This run uses the ASAP7 PDK with modified .lib files. The gates' delay, capacitance and power values were changed, so the results differ from those of the original ASAP7. The other PDK files (.lef, .gds, wire RC) are unchanged.

`src/rtl/boot_load_ctrl_pkg.sv`:
```
// Shared types and defaults for the boot loader.
// BOOT_CHECKSUM_EN adds the GET_CSUM state to the FSM encoding.
package boot_pkg;

`ifdef BOOT_CHECKSUM_EN
  typedef enum logic [2:0] {
    ST_IDLE, ST_GET_LEN, ST_GET_BYTE, ST_GET_CSUM, ST_RUN, ST_ERROR
  } boot_state_t;
`else
  typedef enum logic [2:0] {
    ST_IDLE, ST_GET_LEN, ST_GET_BYTE, ST_RUN, ST_ERROR
  } boot_state_t;
`endif

  typedef enum logic [1:0] {
    ERR_NONE    = 2'd0,
    ERR_LEN     = 2'd1,
    ERR_TIMEOUT = 2'd2,
    ERR_CSUM    = 2'd3
  } boot_err_t;

  localparam logic [7:0] BOOT_SYNC_BYTE = 8'hA5;

endpackage

```
`src/rtl/boot_load_ctrl_if.sv`:
```
// UART byte stream in, program-memory write port out.
interface boot_load_ctrl_if #(
  parameter int DATA_WIDTH = 32,
  parameter int ADDR_WIDTH = 8
);
  logic                  rx_valid;
  logic [7:0]            rx_data;
  logic                  mem_we;
  logic [ADDR_WIDTH-1:0] mem_addr;
  logic [DATA_WIDTH-1:0] mem_wdata;

  modport master (output rx_valid, rx_data, input mem_we, mem_addr, mem_wdata);
  modport slave  (input rx_valid, rx_data, output mem_we, mem_addr, mem_wdata);
endinterface

```
`src/rtl/boot_load_ctrl_timeout_cnt.sv`:
```
// Idle-cycle counter between received bytes; expired once the count
// sits at TIMEOUT_CYCLES-1 while enabled.
module boot_timeout_cnt #(
  parameter int TIMEOUT_CYCLES = 1_000_000
) (
  input  logic clk,
  input  logic arst_n,
  input  logic clear,
  input  logic en,
  output logic expired
);
  localparam int CW = (TIMEOUT_CYCLES > 1) ? $clog2(TIMEOUT_CYCLES) : 1;
  localparam logic [CW-1:0] LAST = CW'(TIMEOUT_CYCLES - 1);

  logic [CW-1:0] cnt;

  always_ff @(posedge clk or negedge arst_n) begin
    if (!arst_n)
      cnt <= '0;
    else if (clear)
      cnt <= '0;
    else if (en && cnt != LAST)
      cnt <= cnt + 1'b1;
  end

  assign expired = en && (cnt == LAST);
endmodule

```
`src/rtl/boot_load_ctrl.sv`:
```
// Boot sequencer: frames sync/length/words from the UART, writes program
// memory and releases CPU reset. Optional checksum byte: BOOT_CHECKSUM_EN.
module boot_load_ctrl
  import boot_pkg::*;
#(
  parameter int         DATA_WIDTH     = 32,
  parameter int         ADDR_WIDTH     = 8,
  parameter int         MAX_WORDS      = 64,
  parameter int         TIMEOUT_CYCLES = 1_000_000,
  parameter logic [7:0] SYNC_BYTE      = BOOT_SYNC_BYTE
) (
  input  logic               clk,
  input  logic               arst_n,
  boot_load_ctrl_if.slave    bus,
  input  logic               reload_req,
  output logic               cpu_rst_n,
  output logic               boot_done,
  output logic               boot_err,
  output logic [1:0]         err_code
);
  boot_state_t             state;
  boot_err_t               err_q;
  logic [7:0]              last_idx;
  logic [7:0]              word_idx;
  logic [1:0]              byte_idx;
  logic [DATA_WIDTH-9:0]   word_q;
  logic                    in_frame;
  logic                    tmo_expired;
`ifdef BOOT_CHECKSUM_EN
  logic [7:0]              csum;
`endif

  assign err_code = err_q;

`ifdef BOOT_CHECKSUM_EN
  assign in_frame = (state == ST_GET_LEN) || (state == ST_GET_BYTE) || (state == ST_GET_CSUM);
`else
  assign in_frame = (state == ST_GET_LEN) || (state == ST_GET_BYTE);
`endif

  // Every frame-state entry coincides with an accepted byte, so clearing
  // on rx_valid also covers the entry condition.
  boot_timeout_cnt #(.TIMEOUT_CYCLES(TIMEOUT_CYCLES)) u_tmo (
    .clk     (clk),
    .arst_n  (arst_n),
    .clear   (bus.rx_valid || !in_frame),
    .en      (in_frame),
    .expired (tmo_expired)
  );

  always_ff @(posedge clk or negedge arst_n) begin
    if (!arst_n) begin
      state         <= ST_IDLE;
      err_q         <= ERR_NONE;
      last_idx      <= '0;
      word_idx      <= '0;
      byte_idx      <= '0;
      word_q        <= '0;
      bus.mem_we    <= 1'b0;
      bus.mem_addr  <= '0;
      bus.mem_wdata <= '0;
      cpu_rst_n     <= 1'b0;
      boot_done     <= 1'b0;
      boot_err      <= 1'b0;
`ifdef BOOT_CHECKSUM_EN
      csum          <= '0;
`endif
    end else begin
      bus.mem_we <= 1'b0;
      if (reload_req) begin
        state     <= ST_IDLE;
        err_q     <= ERR_NONE;
        word_idx  <= '0;
        byte_idx  <= '0;
        cpu_rst_n <= 1'b0;
        boot_done <= 1'b0;
        boot_err  <= 1'b0;
      end else begin
        case (state)
          ST_IDLE: begin
            if (bus.rx_valid && bus.rx_data == SYNC_BYTE)
              state <= ST_GET_LEN;
          end
          ST_GET_LEN: begin
            if (bus.rx_valid) begin
              if (bus.rx_data == 8'd0 || 32'(bus.rx_data) > MAX_WORDS) begin
                state    <= ST_ERROR;
                err_q    <= ERR_LEN;
                boot_err <= 1'b1;
              end else begin
                state    <= ST_GET_BYTE;
                last_idx <= bus.rx_data - 8'd1;
                word_idx <= '0;
                byte_idx <= '0;
`ifdef BOOT_CHECKSUM_EN
                csum     <= '0;
`endif
              end
            end else if (tmo_expired) begin
              state    <= ST_ERROR;
              err_q    <= ERR_TIMEOUT;
              boot_err <= 1'b1;
            end
          end
          ST_GET_BYTE: begin
            if (bus.rx_valid) begin
              word_q <= {word_q[DATA_WIDTH-17:0], bus.rx_data};
`ifdef BOOT_CHECKSUM_EN
              csum   <= csum ^ bus.rx_data;
`endif
              if (byte_idx == 2'd3) begin
                // Write is issued straight from the byte-accept cycle.
                bus.mem_we    <= 1'b1;
                bus.mem_addr  <= ADDR_WIDTH'(word_idx);
                bus.mem_wdata <= {word_q, bus.rx_data};
                byte_idx      <= '0;
                if (word_idx == last_idx)
`ifdef BOOT_CHECKSUM_EN
                  state <= ST_GET_CSUM;
`else
                  state <= ST_RUN;
`endif
                else
                  word_idx <= word_idx + 8'd1;
              end else begin
                byte_idx <= byte_idx + 2'd1;
              end
            end else if (tmo_expired) begin
              state    <= ST_ERROR;
              err_q    <= ERR_TIMEOUT;
              boot_err <= 1'b1;
            end
          end
`ifdef BOOT_CHECKSUM_EN
          ST_GET_CSUM: begin
            if (bus.rx_valid) begin
              if (bus.rx_data == csum) begin
                state <= ST_RUN;
              end else begin
                state    <= ST_ERROR;
                err_q    <= ERR_CSUM;
                boot_err <= 1'b1;
              end
            end else if (tmo_expired) begin
              state    <= ST_ERROR;
              err_q    <= ERR_TIMEOUT;
              boot_err <= 1'b1;
            end
          end
`endif
          ST_RUN: begin
            cpu_rst_n <= 1'b1;
            boot_done <= 1'b1;
          end
          ST_ERROR: begin
            cpu_rst_n <= 1'b0;
            boot_err  <= 1'b1;
          end
          default: state <= ST_IDLE;
        endcase
      end
    end
  end
endmodule
```
`src/flat_wrapper.sv`:
```
// flat-port wrapper written by rule: the top's interface ports become plain ports
module boot_load_ctrl_flat import boot_pkg::*;
#(
  parameter int         DATA_WIDTH     = 32,
  parameter int         ADDR_WIDTH     = 8,
  parameter int         MAX_WORDS      = 64,
  parameter int         TIMEOUT_CYCLES = 1_000_000,
  parameter logic [7:0] SYNC_BYTE      = BOOT_SYNC_BYTE
)
  (clk, arst_n, reload_req, cpu_rst_n, boot_done, boot_err, err_code, bus_rx_valid, bus_rx_data, bus_mem_we, bus_mem_addr, bus_mem_wdata);
  boot_load_ctrl_if #(.DATA_WIDTH(DATA_WIDTH), .ADDR_WIDTH(ADDR_WIDTH)) bus_i ();
  input  logic clk;
  input  logic arst_n;
  input  logic reload_req;
  output logic cpu_rst_n;
  output logic boot_done;
  output logic boot_err;
  output logic [1:0] err_code;
  input wire logic [$bits(bus_i.rx_valid)-1:0] bus_rx_valid;
  input wire logic [$bits(bus_i.rx_data)-1:0] bus_rx_data;
  output wire logic [$bits(bus_i.mem_we)-1:0] bus_mem_we;
  output wire logic [$bits(bus_i.mem_addr)-1:0] bus_mem_addr;
  output wire logic [$bits(bus_i.mem_wdata)-1:0] bus_mem_wdata;
  assign bus_i.rx_valid = bus_rx_valid;
  assign bus_i.rx_data = bus_rx_data;
  assign bus_mem_we = bus_i.mem_we;
  assign bus_mem_addr = bus_i.mem_addr;
  assign bus_mem_wdata = bus_i.mem_wdata;
  boot_load_ctrl #(.DATA_WIDTH(DATA_WIDTH), .ADDR_WIDTH(ADDR_WIDTH), .MAX_WORDS(MAX_WORDS), .TIMEOUT_CYCLES(TIMEOUT_CYCLES), .SYNC_BYTE(SYNC_BYTE)) u_core (.clk(clk), .arst_n(arst_n), .bus(bus_i), .reload_req(reload_req), .cpu_rst_n(cpu_rst_n), .boot_done(boot_done), .boot_err(boot_err), .err_code(err_code));
endmodule
```
`config.mk`:
```
export PLATFORM = asap7
export DESIGN_NAME = boot_load_ctrl_flat
export DESIGN_NICKNAME = d
export VERILOG_FILES = /design/src/rtl/boot_load_ctrl_pkg.sv /design/src/rtl/boot_load_ctrl_if.sv /design/src/rtl/boot_load_ctrl_timeout_cnt.sv /design/src/rtl/boot_load_ctrl.sv /design/src/flat_wrapper.sv
export SDC_FILE = /design/constraint.sdc
export NUM_CORES = 1
export LEC_CHECK = 0
export BUFFER_PORTS_ARGS = -buffer_cell BUFx4_ASAP7_75t_R
export CAP_MARGIN = 10
export CORE_MARGIN = 1.5
export CORE_UTILIZATION = 50
export CORNER = WC
export DETAILED_ROUTE_END_ITERATION = 6
export GPL_TIMING_DRIVEN = 0
export HOLD_SLACK_MARGIN = 6.0
export PLACE_DENSITY = 0.74
export SLEW_MARGIN = 20
export SYNTH_ARGS = -nofsm -noshare
export SYNTH_HDL_FRONTEND = slang
export SYNTH_SLANG_ARGS = --single-unit
export WC_NLDM_LIB_FILES = /design/modified/asap7sc7p5t_AO_RVT_SS_nldm_211120.lib /design/modified/asap7sc7p5t_INVBUF_RVT_SS_nldm_220122.lib /design/modified/asap7sc7p5t_OA_RVT_SS_nldm_211120.lib /design/modified/asap7sc7p5t_SIMPLE_RVT_SS_nldm_211120.lib /design/modified/asap7sc7p5t_SEQ_RVT_SS_nldm_220123.lib
```
`constraint.sdc`:
```
# times in ps, capacitances in fF
create_clock -name clk -period 1480 [get_ports clk]
set_clock_uncertainty 5 [all_clocks]
set_input_delay 148 -clock clk [delete_from_list [all_inputs] [get_ports clk]]
set_output_delay 148 -clock clk [all_outputs]
set_load 3 [all_outputs]
```
`asap7_excerpts/config.mk`:
```
# From asap7/config.mk (excerpt)
# A value set with ?= is a default, which the design's own settings replace.
export DONT_USE_CELLS          = *x1p*_ASAP7* *xp*_ASAP7*
export DONT_USE_CELLS          += SDF* ICG*
export MIN_ROUTING_LAYER       ?= M2
export MIN_CLK_ROUTING_LAYER   ?= M4
export MAX_ROUTING_LAYER       ?= M7
```
`asap7_excerpts/tech.lef`:
```
# From asap7/lef/asap7_tech_1x_201209.lef (excerpt)
LAYER M2
  TYPE ROUTING ;
  DIRECTION HORIZONTAL ;
  WIDTH 0.018 ;
  PITCH 0.045 0.036 ;
END M2
LAYER M3
  TYPE ROUTING ;
  DIRECTION VERTICAL ;
  PITCH 0.036 ;
  WIDTH 0.018 ;
END M3
LAYER M4
  TYPE ROUTING ;
  DIRECTION HORIZONTAL ;
  PITCH 0.048 ;
  WIDTH 0.024 ;
END M4
LAYER M5
  TYPE ROUTING ;
  DIRECTION VERTICAL ;
  PITCH 0.048 ;
  WIDTH 0.024 ;
END M5
LAYER M6
  TYPE ROUTING ;
  DIRECTION HORIZONTAL ;
  PITCH 0.064 ;
  WIDTH 0.032 ;
END M6
LAYER M7
  TYPE ROUTING ;
  DIRECTION VERTICAL ;
  PITCH 0.064 ;
  WIDTH 0.032 ;
  TYPE ROUTING ;
  DIRECTION VERTICAL ;
END M7
# From asap7/lef/asap7sc7p5t_28_R_1x_220121a.lef (excerpt)
SITE asap7sc7p5t
  CLASS CORE ;
  SIZE 0.054 BY 0.270 ;
END asap7sc7p5t
```
`asap7_excerpts/setRC.tcl`:
```
# From asap7/setRC.tcl (excerpt)
# kohm/um and fF/um, for estimates until the routed wires are extracted.
set_layer_rc -layer M2 -resistance 4.62311E-02 -capacitance 1.84542E-01
set_layer_rc -layer M3 -resistance 3.63251E-02 -capacitance 1.53955E-01
set_layer_rc -layer M4 -resistance 2.03083E-02 -capacitance 1.89434E-01
set_layer_rc -layer M5 -resistance 1.93005E-02 -capacitance 1.71593E-01
set_layer_rc -layer M6 -resistance 1.18619E-02 -capacitance 1.76146E-01
set_layer_rc -layer M7 -resistance 1.25311E-02 -capacitance 1.47030E-01
set_wire_rc -signal -resistance 3.23151E-02 -capacitance 1.73323E-01
set_wire_rc -clock -resistance 5.13971E-02 -capacitance 1.44549E-01
```
`asap7_excerpts/modified/cells.lib`:
```
/* modified .lib: these are not the original PDK's values */
/* An excerpt, not the whole library; the values are the modified ones that the flow read. It holds,
   for a selection of cell families, the type with the most instances after synthesis (run 1). It
   also covers part of the worst setup path after synthesis (run 1). Some of that path's arcs have
   their delay table, with only the index points near the path's slews and loads. Where several
   tables fit an arc's edges, the slowest sets its delay; tables that set no delay on this path are
   left out. Further tables are examples, with their first few index points only. All files have the
   units and conditions of the first. Everything else is left out. */
/* /design/modified/asap7sc7p5t_AO_RVT_SS_nldm_211120.lib (modified) */
library (asap7sc7p5t_AO_RVT_SS_nldm_211120) {
  delay_model : table_lookup;
  capacitive_load_unit (1,ff);
  leakage_power_unit : "1pW";
  time_unit : "1ps";
  voltage_unit : "1V";
  input_threshold_pct_fall : 50;
  input_threshold_pct_rise : 50;
  nom_voltage : 0.63;
  output_threshold_pct_fall : 50;
  output_threshold_pct_rise : 50;
  slew_lower_threshold_pct_fall : 10;
  slew_lower_threshold_pct_rise : 10;
  slew_upper_threshold_pct_fall : 90;
  slew_upper_threshold_pct_rise : 90;
  lu_table_template (delay_template_7x7_x1) {
    variable_1 : input_net_transition;
    variable_2 : total_output_net_capacitance;
  }
  cell (AO21x1_ASAP7_75t_R) {
    area : 0.08748;
    leakage_power () {
      value : 1834.91;
    }
    pin (Y) {
      direction : output;
      function : "(A1 * A2) + (B)";
      max_capacitance : 46.08;
      timing () {
        related_pin : "A1";
        timing_sense : positive_unate;
        timing_type : combinational;
        cell_rise (delay_template_7x7_x1) {
          index_1 ("5, 10");
          index_2 ("0.72, 1.44, 2.88");
          values ( \
            "24.2851, 29.4528, 38.9737", \
            "25.5278, 30.6986, 40.2182" \
          );
        }
      }
    }
    pin (A1) {
      direction : input;
      capacitance : 0.684293;
    }
    pin (A2) {
      direction : input;
      capacitance : 0.702575;
    }
    pin (B) {
      direction : input;
      capacitance : 0.703758;
    }
  }
}
/* /design/modified/asap7sc7p5t_INVBUF_RVT_SS_nldm_220122.lib (modified) */
library (asap7sc7p5t_INVBUF_RVT_SS_nldm_211120) {
  lu_table_template (delay_template_7x7_x1) {
    variable_1 : input_net_transition;
    variable_2 : total_output_net_capacitance;
  }
  cell (BUFx2_ASAP7_75t_R) {
    area : 0.0729;
    leakage_power () {
      value : 2395.09;
    }
    pin (Y) {
      direction : output;
      function : "A";
      max_capacitance : 92.16;
      timing () {
        related_pin : "A";
        timing_sense : positive_unate;
        timing_type : combinational;
        cell_rise (delay_template_7x7_x1) {
          index_1 ("5, 10");
          index_2 ("1.44, 2.88");
          values ( \
            "23.919, 29.1107", \
            "25.7781, 30.9931" \
          );
        }
      }
    }
    pin (A) {
      direction : input;
      capacitance : 0.572345;
    }
  }
  cell (INVx1_ASAP7_75t_R) {
    area : 0.04374;
    leakage_power () {
      value : 1032.45;
    }
    pin (Y) {
      direction : output;
      function : "!A";
      max_capacitance : 46.08;
      timing () {
        related_pin : "A";
        timing_sense : negative_unate;
        timing_type : combinational;
        cell_rise (delay_template_7x7_x1) {
          index_1 ("5, 10");
          index_2 ("0.72, 1.44");
          values ( \
            "10.7309, 15.7932", \
            "12.6419, 17.7391" \
          );
        }
      }
    }
    pin (A) {
      direction : input;
      capacitance : 0.839211;
    }
  }
}
/* /design/modified/asap7sc7p5t_OA_RVT_SS_nldm_211120.lib (modified) */
library (asap7sc7p5t_OA_RVT_SS_nldm_211120) {
  lu_table_template (delay_template_7x7_x1) {
    variable_1 : input_net_transition;
    variable_2 : total_output_net_capacitance;
  }
  power_lut_template (power_template_7x7_x1) {
    variable_1 : input_transition_time;
    variable_2 : total_output_net_capacitance;
  }
  cell (OA21x2_ASAP7_75t_R) {
    area : 0.10206;
    leakage_power () {
      value : 3094.64;
    }
    pin (Y) {
      direction : output;
      function : "(A1 * B) + (A2 * B)";
      max_capacitance : 92.16;
      timing () {
        related_pin : "A1";
        timing_sense : positive_unate;
        timing_type : combinational;
        cell_rise (delay_template_7x7_x1) {
          index_1 ("5, 10");
          index_2 ("1.44, 2.88");
          values ( \
            "25.9697, 30.9596", \
            "27.2864, 32.2832" \
          );
        }
      }
      internal_power () {
        related_pin : "B";
        when : "(!A1 * A2)";
        rise_power (power_template_7x7_x1) {
          index_1 ("5, 10");
          index_2 ("1.44, 2.88");
          values ( \
            "0.240895, 0.251477", \
            "0.237524, 0.247733" \
          );
        }
      }
    }
    pin (A1) {
      direction : input;
      capacitance : 0.528395;
    }
    pin (A2) {
      direction : input;
      capacitance : 0.559212;
    }
    pin (B) {
      direction : input;
      capacitance : 0.547556;
    }
  }
}
/* /design/modified/asap7sc7p5t_SIMPLE_RVT_SS_nldm_211120.lib (modified) */
library (asap7sc7p5t_SIMPLE_RVT_SS_nldm_211120) {
  lu_table_template (delay_template_7x7_x1) {
    variable_1 : input_net_transition;
    variable_2 : total_output_net_capacitance;
  }
  power_lut_template (power_template_7x7_x1) {
    variable_1 : input_transition_time;
    variable_2 : total_output_net_capacitance;
  }
  cell (AND2x2_ASAP7_75t_R) {
    area : 0.08748;
    pin (Y) {
      direction : output;
      function : "(A * B)";
      max_capacitance : 92.16;
      timing () {
        related_pin : "B";
        timing_sense : positive_unate;
        timing_type : combinational;
        cell_rise (delay_template_7x7_x1) {
          index_1 ("10, 20");
          index_2 ("1.44, 2.88");
          values ( \
            "23.7138, 28.2594", \
            "26.2899, 30.8231" \
          );
        }
      }
    }
    pin (A) {
      direction : input;
      capacitance : 0.536995;
    }
    pin (B) {
      direction : input;
      capacitance : 0.588466;
    }
  }
  cell (AND3x1_ASAP7_75t_R) {
    area : 0.08748;
    leakage_power () {
      value : 1130.85;
    }
    pin (Y) {
      direction : output;
      function : "(A * B * C)";
      max_capacitance : 46.08;
    }
    pin (A) {
      direction : input;
      capacitance : 0.658402;
    }
    pin (B) {
      direction : input;
      capacitance : 0.61336;
    }
    pin (C) {
      direction : input;
      capacitance : 0.612412;
    }
  }
  cell (NAND2x1_ASAP7_75t_R) {
    area : 0.08748;
    leakage_power () {
      value : 1519.65;
    }
    pin (Y) {
      direction : output;
      function : "(!A) + (!B)";
      max_capacitance : 46.08;
      timing () {
        related_pin : "A";
        timing_sense : negative_unate;
        timing_type : combinational;
        cell_rise (delay_template_7x7_x1) {
          index_1 ("5, 10, 20");
          index_2 ("0.72, 1.44");
          values ( \
            "11.6241, 15.3099", \
            "12.9009, 16.6184", \
            "15.6481, 19.343" \
          );
        }
      }
      internal_power () {
        related_pin : "B";
        rise_power (power_template_7x7_x1) {
          index_1 ("5, 10");
          index_2 ("0.72, 1.44, 2.88");
          values ( \
            "0.219864, 0.226741, 0.231744", \
            "0.210834, 0.219445, 0.225409" \
          );
        }
      }
    }
    pin (A) {
      direction : input;
      capacitance : 1.27636;
    }
    pin (B) {
      direction : input;
      capacitance : 1.27573;
    }
  }
  cell (NOR2x1_ASAP7_75t_R) {
    area : 0.08748;
    leakage_power () {
      value : 1284.9;
    }
    pin (Y) {
      direction : output;
      function : "(!A * !B)";
      max_capacitance : 46.08;
      timing () {
        related_pin : "A";
        timing_sense : negative_unate;
        timing_type : combinational;
        cell_rise (delay_template_7x7_x1) {
          index_1 ("5, 10");
          index_2 ("0.72, 1.44, 2.88");
          values ( \
            "13.8053, 18.4089, 27.5156", \
            "15.421, 20.0588, 29.2029" \
          );
        }
      }
    }
    pin (A) {
      direction : input;
      capacitance : 1.05303;
    }
    pin (B) {
      direction : input;
      capacitance : 1.07033;
    }
  }
  cell (OR3x1_ASAP7_75t_R) {
    area : 0.08748;
    leakage_power () {
      value : 1165.69;
    }
    pin (Y) {
      direction : output;
      function : "(A) + (B) + (C)";
      max_capacitance : 46.08;
      timing () {
        related_pin : "C";
        timing_sense : positive_unate;
        timing_type : combinational;
        cell_fall (delay_template_7x7_x1) {
          index_1 ("20, 40, 80");
          index_2 ("1.44, 2.88");
          values ( \
            "47.6659, 55.9721", \
            "51.0378, 59.3156", \
            "56.6644, 65.1435" \
          );
        }
      }
    }
    pin (A) {
      direction : input;
      capacitance : 0.702949;
    }
    pin (B) {
      direction : input;
      capacitance : 0.653956;
    }
    pin (C) {
      direction : input;
      capacitance : 0.654623;
    }
  }
  cell (OR4x1_ASAP7_75t_R) {
    area : 0.10206;
    pin (Y) {
      direction : output;
      function : "(A) + (B) + (C) + (D)";
      max_capacitance : 46.08;
      timing () {
        related_pin : "C";
        timing_sense : positive_unate;
        timing_type : combinational;
        cell_fall (delay_template_7x7_x1) {
          index_1 ("40, 80");
          index_2 ("2.88, 5.76");
          values ( \
            "72.2847, 87.6536", \
            "78.3271, 93.8115" \
          );
        }
      }
    }
    pin (A) {
      direction : input;
      capacitance : 0.709105;
    }
    pin (B) {
      direction : input;
      capacitance : 0.652646;
    }
    pin (C) {
      direction : input;
      capacitance : 0.647492;
    }
    pin (D) {
      direction : input;
      capacitance : 0.671931;
    }
  }
  cell (OR5x1_ASAP7_75t_R) {
    area : 0.11664;
    pin (Y) {
      direction : output;
      function : "(A) + (B) + (C) + (D) + (E)";
      max_capacitance : 46.08;
      timing () {
        related_pin : "B";
        timing_sense : positive_unate;
        timing_type : combinational;
        cell_fall (delay_template_7x7_x1) {
          index_1 ("40, 80, 160, 320");
          index_2 ("1.44, 2.88");
          values ( \
            "70.6888, 80.9572", \
            "78.0124, 88.3372", \
            "88.6202, 99.3333", \
            "105.689, 116.774" \
          );
        }
      }
    }
    pin (A) {
      direction : input;
      capacitance : 0.618314;
    }
    pin (B) {
      direction : input;
      capacitance : 0.556466;
    }
    pin (C) {
      direction : input;
      capacitance : 0.554488;
    }
    pin (D) {
      direction : input;
      capacitance : 0.556127;
    }
    pin (E) {
      direction : input;
      capacitance : 0.603738;
    }
  }
  cell (TIEHIx1_ASAP7_75t_R) {
    area : 0.04374;
    leakage_power () {
      value : 0.947957;
    }
    pin (H) {
      direction : output;
      function : "1";
    }
  }
  cell (XNOR2x2_ASAP7_75t_R) {
    area : 0.16038;
    leakage_power () {
      value : 2427.17;
    }
    pin (Y) {
      direction : output;
      function : "(A * B) + (!A * !B)";
      max_capacitance : 92.16;
    }
    pin (A) {
      direction : input;
      capacitance : 1.12774;
    }
    pin (B) {
      direction : input;
      capacitance : 1.07349;
    }
  }
  cell (XOR2x2_ASAP7_75t_R) {
    area : 0.16038;
    pin (Y) {
      direction : output;
      function : "(A * !B) + (!A * B)";
      max_capacitance : 92.16;
      timing () {
        related_pin : "B";
        timing_sense : negative_unate;
        timing_type : combinational;
        when : "A";
        cell_rise (delay_template_7x7_x1) {
          index_1 ("20, 40");
          index_2 ("1.44, 2.88");
          values ( \
            "55.9563, 62.2385", \
            "62.93, 69.1949" \
          );
        }
      }
    }
    pin (A) {
      direction : input;
      capacitance : 1.05907;
    }
    pin (B) {
      direction : input;
      capacitance : 1.12644;
    }
  }
}
/* /design/modified/asap7sc7p5t_SEQ_RVT_SS_nldm_220123.lib (modified) */
library (asap7sc7p5t_SEQ_RVT_SS_nldm_220123) {
  lu_table_template (delay_template_7x7) {
    variable_1 : input_net_transition;
    variable_2 : total_output_net_capacitance;
  }
  power_lut_template (passive_power_template_7x1) {
    variable_1 : input_transition_time;
  }
  cell (DFFASRHQNx1_ASAP7_75t_R) {
    area : 0.37908;
    leakage_power () {
      value : 3964.35;
    }
    pin (QN) {
      direction : output;
      function : "IQN";
      max_capacitance : 46.08;
      timing () {
        related_pin : "CLK";
        timing_sense : non_unate;
        timing_type : rising_edge;
        cell_fall (delay_template_7x7) {
          index_1 ("5, 10");
          index_2 ("1.44, 2.88, 5.76, 11.52");
          values ( \
            "127.372, 147.529, 176.71, 223.096", \
            "130.003, 150.165, 179.326, 225.763" \
          );
        }
      }
    }
    pin (CLK) {
      direction : input;
      capacitance : 0.637954;
      internal_power () {
        when : "(!D * !RESETN * !SETN * !QN)";
        rise_power (passive_power_template_7x1) {
          index_1 ("5, 10");
          values ( \
            "0.263212, 0.261263" \
          );
        }
      }
    }
    pin (D) {
      direction : input;
      capacitance : 0.775882;
    }
    pin (RESETN) {
      direction : input;
      capacitance : 1.03492;
    }
    pin (SETN) {
      direction : input;
      capacitance : 1.50882;
    }
    ff (IQN,IQNN) {
      clear : "!SETN";
      clocked_on : "CLK";
      next_state : "!D";
      preset : "!RESETN";
    }
  }
}
```
(results with the modified .lib)
# Cells and area after synthesis (run 1), for the excerpt's cell types
# synth_cell_usage
cell_type	count	total_area_um2
DFFASRHQNx1	111	42.078
INVx1	69	3.018
NAND2x1	54	4.724
OA21x2	42	4.287
AND3x1	39	3.412
AO21x1	35	3.062
BUFx2	25	1.822
NOR2x1	21	1.837
AND2x2	18	1.575
XNOR2x2	12	1.925
OR3x1	12	1.050
OR4x1	8	0.816
XOR2x2	5	0.802
OR5x1	5	0.583
TIEHIx1	1	0.044
types not in the excerpt (21)	81	9.535
all cells	538	80.569

# Worst setup path after synthesis (run 1), arc by arc
# Ideal clock, no wire load.
# synth_launch
path_kind	reg-to-reg
launch_clk_at_ps	0.0
# synth_path_arcs
cell_type	pins	edge_in_out	input_slew_ps	load_cap_fF	arc_delay_ps
DFFASRHQNx1	CLK->QN	rise->fall	0.0	4.69	163.3
OR5x1	B->Y	fall->fall	109.4	2.44	89.2
OR4x1	D->Y	fall->fall	42.2	5.13	85.3
OR4x1	C->Y	fall->fall	61.3	3.27	77.6
OR3x1	C->Y	fall->fall	45.0	1.72	53.3
XOR2x2	B->Y	fall->rise	28.3	0.59	55.1
AND2x2	B->Y	rise->rise	15.7	0.78	23.1
# synth_capture
arrival_time_ps	546.9
t_required_ps	1427.3
setup_slack_ps	880.4

(results with the modified .lib)
==> results.yml, run 1 <==
critical_path:
  path_cells: "OR5x1 -> OR4x1 -> OR4x1 -> OR3x1 -> XOR2x2 -> AND2x2"
  criticalPathCategory: "reg2reg"
  worstPathArrival_ps: 703
  crit_fanout: 7
  critPathLaunchType: "flop"
  required_ps: 1549
  slowest_stage: "DFFASRHQNx1"
  cp_common_cell: "OR4x1"
  crit_path_end_kind: "flop"
  max_stage_delay_ps: 195
layout:
  nNetsFinal: 728
  syn_to_final_growth_pct: 19.5
  fin_util_pct: 61.4
  fill_cells: 852
  antenna_cells: 0
  drive_gt1_share_pct: 28.6
route:
  drc_errors: 0
  vias: 5394
  drt_wl_total_um: 1470
  avgViaCountPerCell: 6.63
  postRouteAntennaNets: 0
  wl_per_cell_um: 1.81
  dr.pass1.iters: 4
  first_iter_violations: 107
clocking:
  clock_latency_ps: 104
  postCtsSetupBuffers: 0
  numCtsBuffers: 9
  clk_pin_slew_ps: 57
  clk_path_buf_depth: 2
  htreeDepth: 3
  cts_root_buf: "BUFx4"
  numClockSinks: 111
  cts_tree: "built"
placed_design:
  dpl.hpwl_um: 1120
  gp_congestion: 0.548
  dp_slack_ps: 841
  io_buffers: 54
job:
  cap_violations: 0
logic_synthesis:
  yosysTopAreaCellShare_pct: 52.2
  synth_area_sq_um: 80.6
  synth_area_leaders: "DFFASRHQNx1 52%, NAND2x1 5.9%, OA21x2 5.3%"
  yosysTopAreaCell: "DFFASRHQNx1"
  synthFlopType: "DFFASRHQNx1"
  syn_avg_cell_area_sq_um: 0.150
  yosysSeqAreaShare_pct: 52.2
  ys_warn_count: 1
  ys_types: 36
  synth_seq_cells: 111
  synth_async_sr_flop_share_pct: 100
  syn_inst: 538
sta:
  period_share_pct: 42.9
  setup_viol: 0
  min_period_ps: 634
  rsz0062_at_grt: "false"
  slew_headroom_pct: 51.4
  setup-tns-final_ps: 0
  worst_slack_ps: 846
  tightest_slew_ps: 155
  fin_hold_ws_ps: 31.5
  hold_viol_final: 0
  max_clock_freq_mhz: 1580
  report.final.slew_viol_count: 0
hold_path:
  hp-class: "in2reg"
global_routing:
  grt.overflow.total: 0
  grt_max_degree: 45
  grt_pass1_vias: 4899
  grt_usage_pct: 7.45
  grt_pass1_wl_um: 2420
die:
  row_count: 46
  initial_core_util_pct: 51.3
  die_x_um: 15.7
  die_h_um: 15.7
  core_area_sq_um: 157
  ios: 58
  dieArea_sq_um: 246
run_status:
  status: "completed"
power:
  leakage_uw: 1.09
  irDropWorstVdd_uv: 813
  p_per_area_nw_per_um2: 2410
==> cell families (layout without fill, tap and decap cells) <==
group	after synthesis	after routing	share of synthesized area [%]
other	1	111	0.0543
and+or+nand+nor	183	183	20.9
AOI/OAI and AO/OA	125	125	16.6
buffers and inverters	101	174	6.79
xor gates and xnor gates	17	17	3.38
DFF	111	111	52.2
==> stage by stage <==
| stage | cells | power [uW] | cell area [sq um] |
|---|---|---|---|
| 5_1_grt | 813 | 238 | 96.3 |
| 4_1_cts | 812 | 232 | 96.2 |
| 3_5_place_dp | 796 | 178 | 94.5 |
| 3_3_place_gp | 794 | 176 | 93.6 |
| 2_1_floorplan | 648 | 161 | 85.4 |
| 6_report | 813 | 232 | 96.3 |
==> where the power goes <==
part / switching, uW / internal (uW) / leakage (uW) / total, uW
logic: 33.3 / 43.6 / 0.808 / 77.7
clock network: 28.7 / 27.7 / 0.0370 / 56.4
registers: 12.3 / 85.4 / 0.244 / 97.9
total: 74.3 / 157 / 1.09 / 232
==> cell usage in the layout (no fill, tap or decap), types with 2 or more instances in the layout <==
master / instances
AO22x2: 3
TIEHIx1: 111
BUFx24: 2
OAI21x1: 8
OA21x2: 42
BUFx4: 62
XNOR2x2: 12
OR2x2: 7
XOR2x2: 5
BUFx3: 4
INVx1: 69
OA211x2: 7
INVx2: 3
BUFx5: 3
OR5x1: 5
BUFx2: 26
DFFASRHQNx1: 111
NOR2x1: 21
AO21x1: 35
AND4x1: 12
NAND2x1: 54
OAI22x1: 2
AND2x2: 18
AOI21x1: 22
AND3x1: 39
NOR3x1: 3
AO221x2: 2
OR3x1: 12
OR4x1: 8
==> path summary, 6_finish.rpt <==
| check | startpoint | endpoint | slack (ps) | cells after the start |
|---|---|---|---|---|
| max | u_core.u_tmo.cnt[1] | u_core.u_tmo.cnt[19] | 846 | 6 |
| min | bus_rx_data[0] | u_core.last_idx[0] | 31 | 2 |
| max reg2reg | u_core.u_tmo.cnt[1] | u_core.u_tmo.cnt[19] | 846 | 6 |
| min reg2reg | u_core.last_idx[2] | u_core.last_idx[2] | 121 | 1 |
| max in group asynchronous | arst_n | u_core.bus.mem_wdata[4] | 1246 | 4 |
| min in group asynchronous | arst_n | u_core.bus.mem_we | 35 | 2 |
==> cell usage after synthesis (all sizes together) (2+ instances only) <==
cell type	instances
OR3	12
BUF	30
OR2	7
OA211	7
INV	71
AO21	35
NOR3	3
NAND2	54
NOR2	22
OAI22	2
AO22	3
AND2	18
OR4	9
AND4	12
OA21	42
AO221	2
OAI21	8
XNOR2	12
DFFASRHQN	111
XOR2	5
OR5	5
AND3	39
AOI21	22
==> critical path, delay by kind of cell (launching register included) <==
family	cells	cell delay, ps
XOR/XNOR	1	57
flip-flops	1	195
AND/OR/NAND/NOR	5	347
==> routing by layer <==
layer  vias up  global-route usage (%)  routed length [um]
M1        2021                       -                   -
M2        3024                    17.5                 567
M3         311                    14.7                 724
M4          38                    2.12                 142
M5           0                    2.12                  38
M6           0                       0                   0
M7           -                       0                   0
==> flip-flops by register name, summed over array words and instances (netlist names) <==
name                  flops
u_core.bus.mem_wdata     32
u_core.word_q            24
u_core.u_tmo.cnt         20
u_core.bus.mem_addr       8
u_core.last_idx           8
u_core.word_idx           8
u_core.state              3
u_core.byte_idx           2
u_core.err_code           2
u_core.boot_done          1
u_core.boot_err           1
u_core.bus.mem_we         1
u_core.cpu_rst_n          1
==> cell type report <==
cell class	count	area [sq um]	area share (%)
plain buffers	30	2.32	2.41
clock buffers	13	1.47	1.53
clock inverters	3	0.219	0.227
inverters	71	3.15	3.27
multi-input cells	325	33.0	34.3
flip-flops and latches	111	42.1	43.7
well taps	92	2.68	2.79
tie cells	111	4.86	5.04
repair buffers	57	6.53	6.78
==> timing repair <==
item	4_1_cts	5_1_grt
endpoints found under the hold margin	0	4
gates resized for setup	0	0
hold buffers	0	1
(Power assumes the default switching activity.)
==> run 2: changes to the inputs <==
--- a/config.mk
+++ b/config.mk
@@ -13,7 +13,7 @@
 export DETAILED_ROUTE_END_ITERATION = 6
 export GPL_TIMING_DRIVEN = 0
 export HOLD_SLACK_MARGIN = 6.0
-export PLACE_DENSITY = 0.74
+export PLACE_DENSITY = 0.76
 export SLEW_MARGIN = 20
 export SYNTH_ARGS = -nofsm -noshare
 export SYNTH_HDL_FRONTEND = slang
==> constraint.sdc (replaced) <==
# times in ps, capacitances in fF
create_clock -name clk -period 565 [get_ports clk]
set_clock_uncertainty 5 [all_clocks]
set_input_delay 56.5 -clock clk [delete_from_list [all_inputs] [get_ports clk]]
set_output_delay 56.5 -clock clk [all_outputs]
set_load 3 [all_outputs]
(results with the modified .lib)
==> run 2 against run 1 <==
Sequential share of layout area down 1.7 points; hold slack worse by 20 ps; critical path type unchanged; first-iteration DRC count down 0.93%; wire length up 3.5%.
==> results.yml, run 2 (synthesis gave the netlist of run 1 again) <==
layout:
  seqCellArea_sq_um: 42.1
  multiInputGateArea_sq_um: 33.0
  regMostFlops: "u_core.bus.mem_wdata"
  largest_register_ff_count: 32
  antenna_cells: 0
  fill_cells: 810
  drive_gt1_share_pct: 32.9
  nNetsFinal: 770
  syn_to_final_growth_pct: 24.2
  final_cell_mix: "111 x DFFASRHQNx1, 111 x TIEHIx1, 68 x INVx1"
  reg_top3: "u_core.bus.mem_wdata (32), u_core.word_q (24), u_core.u_tmo.cnt (20)"
critical_path:
  crit_path_end_kind: "flop"
  required_ps: 630
  criticalPathCategory: "reg2reg"
  critPathLaunchType: "flop"
  worstPathArrival_ps: 620
  crit_fanout: 4
die:
  initial_core_util_pct: 51.3
  die_x_um: 15.7
  row_count: 46
  core_area_sq_um: 157
  dieArea_sq_um: 246
  ios: 58
  die_h_um: 15.7
route:
  vias: 5579
  postRouteAntennaNets: 0
  wl_m2_um: 563
  dr_wl_m4_um: 145
  drt_wl_total_um: 1530
  first_iter_violations: 106
  wl_per_cell_um: 1.78
  m3_length_um: 779
  drc_errors: 0
  avgViaCountPerCell: 6.53
  dr.pass1.iters: 4
sta:
  slew_headroom_pct: 52.6
  hold_viol_final: 0
  worst_slack_ps: 9.92
  period_share_pct: 98.2
  min_period_ps: 555
  rsz0062_at_grt: "false"
  report.final.slew_viol_count: 0
  tightest_slew_ps: 152
  fin_hold_ws_ps: 11.3
  max_clock_freq_mhz: 1800
  setup_viol: 0
power:
  leakage_uw: 1.18
  p_per_area_nw_per_um2: 6450
  fin_total_pwr_uw: 646
  irDropWorstVdd_uv: 2440
global_routing:
  grt_usage_pct: 7.68
  grt_pass1_wl_um: 2490
  grt.overflow.total: 0
  grt_max_degree: 46
  grt_pass1_vias: 5207
placed_design:
  dpl.hpwl_um: 1130
  io_buffers: 54
  gp_congestion: 0.550
  dp_slack_ps: -60.9
clocking:
  numClockSinks: 111
  clock_latency_ps: 106
  cts_tree: "built"
  clk_pin_slew_ps: 57
  clk_path_buf_depth: 2
  cts_root_buf: "BUFx4"
  numCtsBuffers: 9
  htreeDepth: 3
job:
  cap_violations: 0
hold_path:
  hp-class: "in2reg"
run_status:
  status: "completed"
==> run 2: cell count changes in the layout (fill, tap and decap cells not counted) <==
cell | previous run | this run
BUFx2 | 26 | 60
BUFx24 | 2 | 3
BUFx3 | 4 | 9
BUFx4f | 0 | 1
BUFx5 | 3 | 2
BUFx6f | 1 | 2
BUFx8 | 1 | 2
INVx1 | 69 | 68
INVx2 | 3 | 2
INVx3 | 1 | 0
INVx4 | 0 | 2
INVx5 | 1 | 2
OR4x1 | 8 | 6
OR4x2 | 1 | 3
==> run 2: layout make-up <==
cell class / instances / area share (%)
Multi-Input combinational cell: 325 / 33.0
Sequential cell: 111 / 42.0
Tie cell: 111 / 4.85
Tap cell: 92 / 2.68
Buffer: 30 / 2.46
Clock buffer: 13 / 1.79
Clock inverter: 3 / 0.291
Inverter: 71 / 3.18
Timing Repair Buffer: 99 / 9.73
==> run 2: worst paths after layout <==
path | start | to | slack, ps | depth (start not counted)
worst max-delay path | u_core.u_tmo.cnt[10] | u_core.u_tmo.cnt[19] | 10 | 6
worst min-delay path | bus_rx_data[1] | u_core.bus.mem_wdata[1] | 11 | 4
worst max register to register | u_core.u_tmo.cnt[10] | u_core.u_tmo.cnt[19] | 10 | 6
worst min register to register | u_core.word_q[21] | u_core.word_q[21] | 120 | 1
max in group asynchronous | arst_n | u_core.last_idx[2] | 477 | 5
min in group asynchronous | arst_n | u_core.bus.mem_wdata[28] | 12 | 5
==> run 2: through the flow <==
stage | cell area, sq um | TNS, ps | util [%] | cells
after floorplan | 85.4 | -31.7 | - | 648
after global placement | 93.6 | -297 | 59.6 | 794
after detailed placement | 94.5 | -418 | 60.2 | 796
after CTS | 99.2 | -1.79 | 63.2 | 844
after global routing | 100 | 0 | 63.8 | 855
final | 100 | 0 | 63.8 | 855
==> run 2: layer usage <==
metal | vias up | GRT usage (%) | share of wire [%]
M7 | - | 0 | 0
M6 | 0 | 0 | 0
M5 | 0 | 2.26 | 2.4
M4 | 38 | 2.04 | 9.5
M3 | 317 | 15.8 | 51
M2 | 3119 | 17.3 | 37
M1 | 2105 | - | -
==> run 2: report_power, final <==
part / switching (uW) / internal (uW) / total [uW] / leakage (uW)
combinational: 90.7 / 127 / 218 / 0.890
clock: 78.2 / 93.8 / 172 / 0.0494
sequential: 31.9 / 224 / 256 / 0.244
total: 201 / 444 / 646 / 1.18
==> run 2: worst max-delay path, stage by stage, from the launching register on <==
cell	delay [ps]
DFFASRHQNx1	182
OR4x1	72
OR4x1	64
OR4x1	64
OR3x1	53
XOR2x2	56
AND2x2	24
==> run 2: timing repair <==
action | in CTS | in global routing
endpoints found under the setup margin | 54 | 45
pin swaps | 2 | 3
setup buffers | 9 | 12
hold buffers | 23 | 0
endpoints found under the hold margin | 134 | 0
gates cloned | 0 | 0
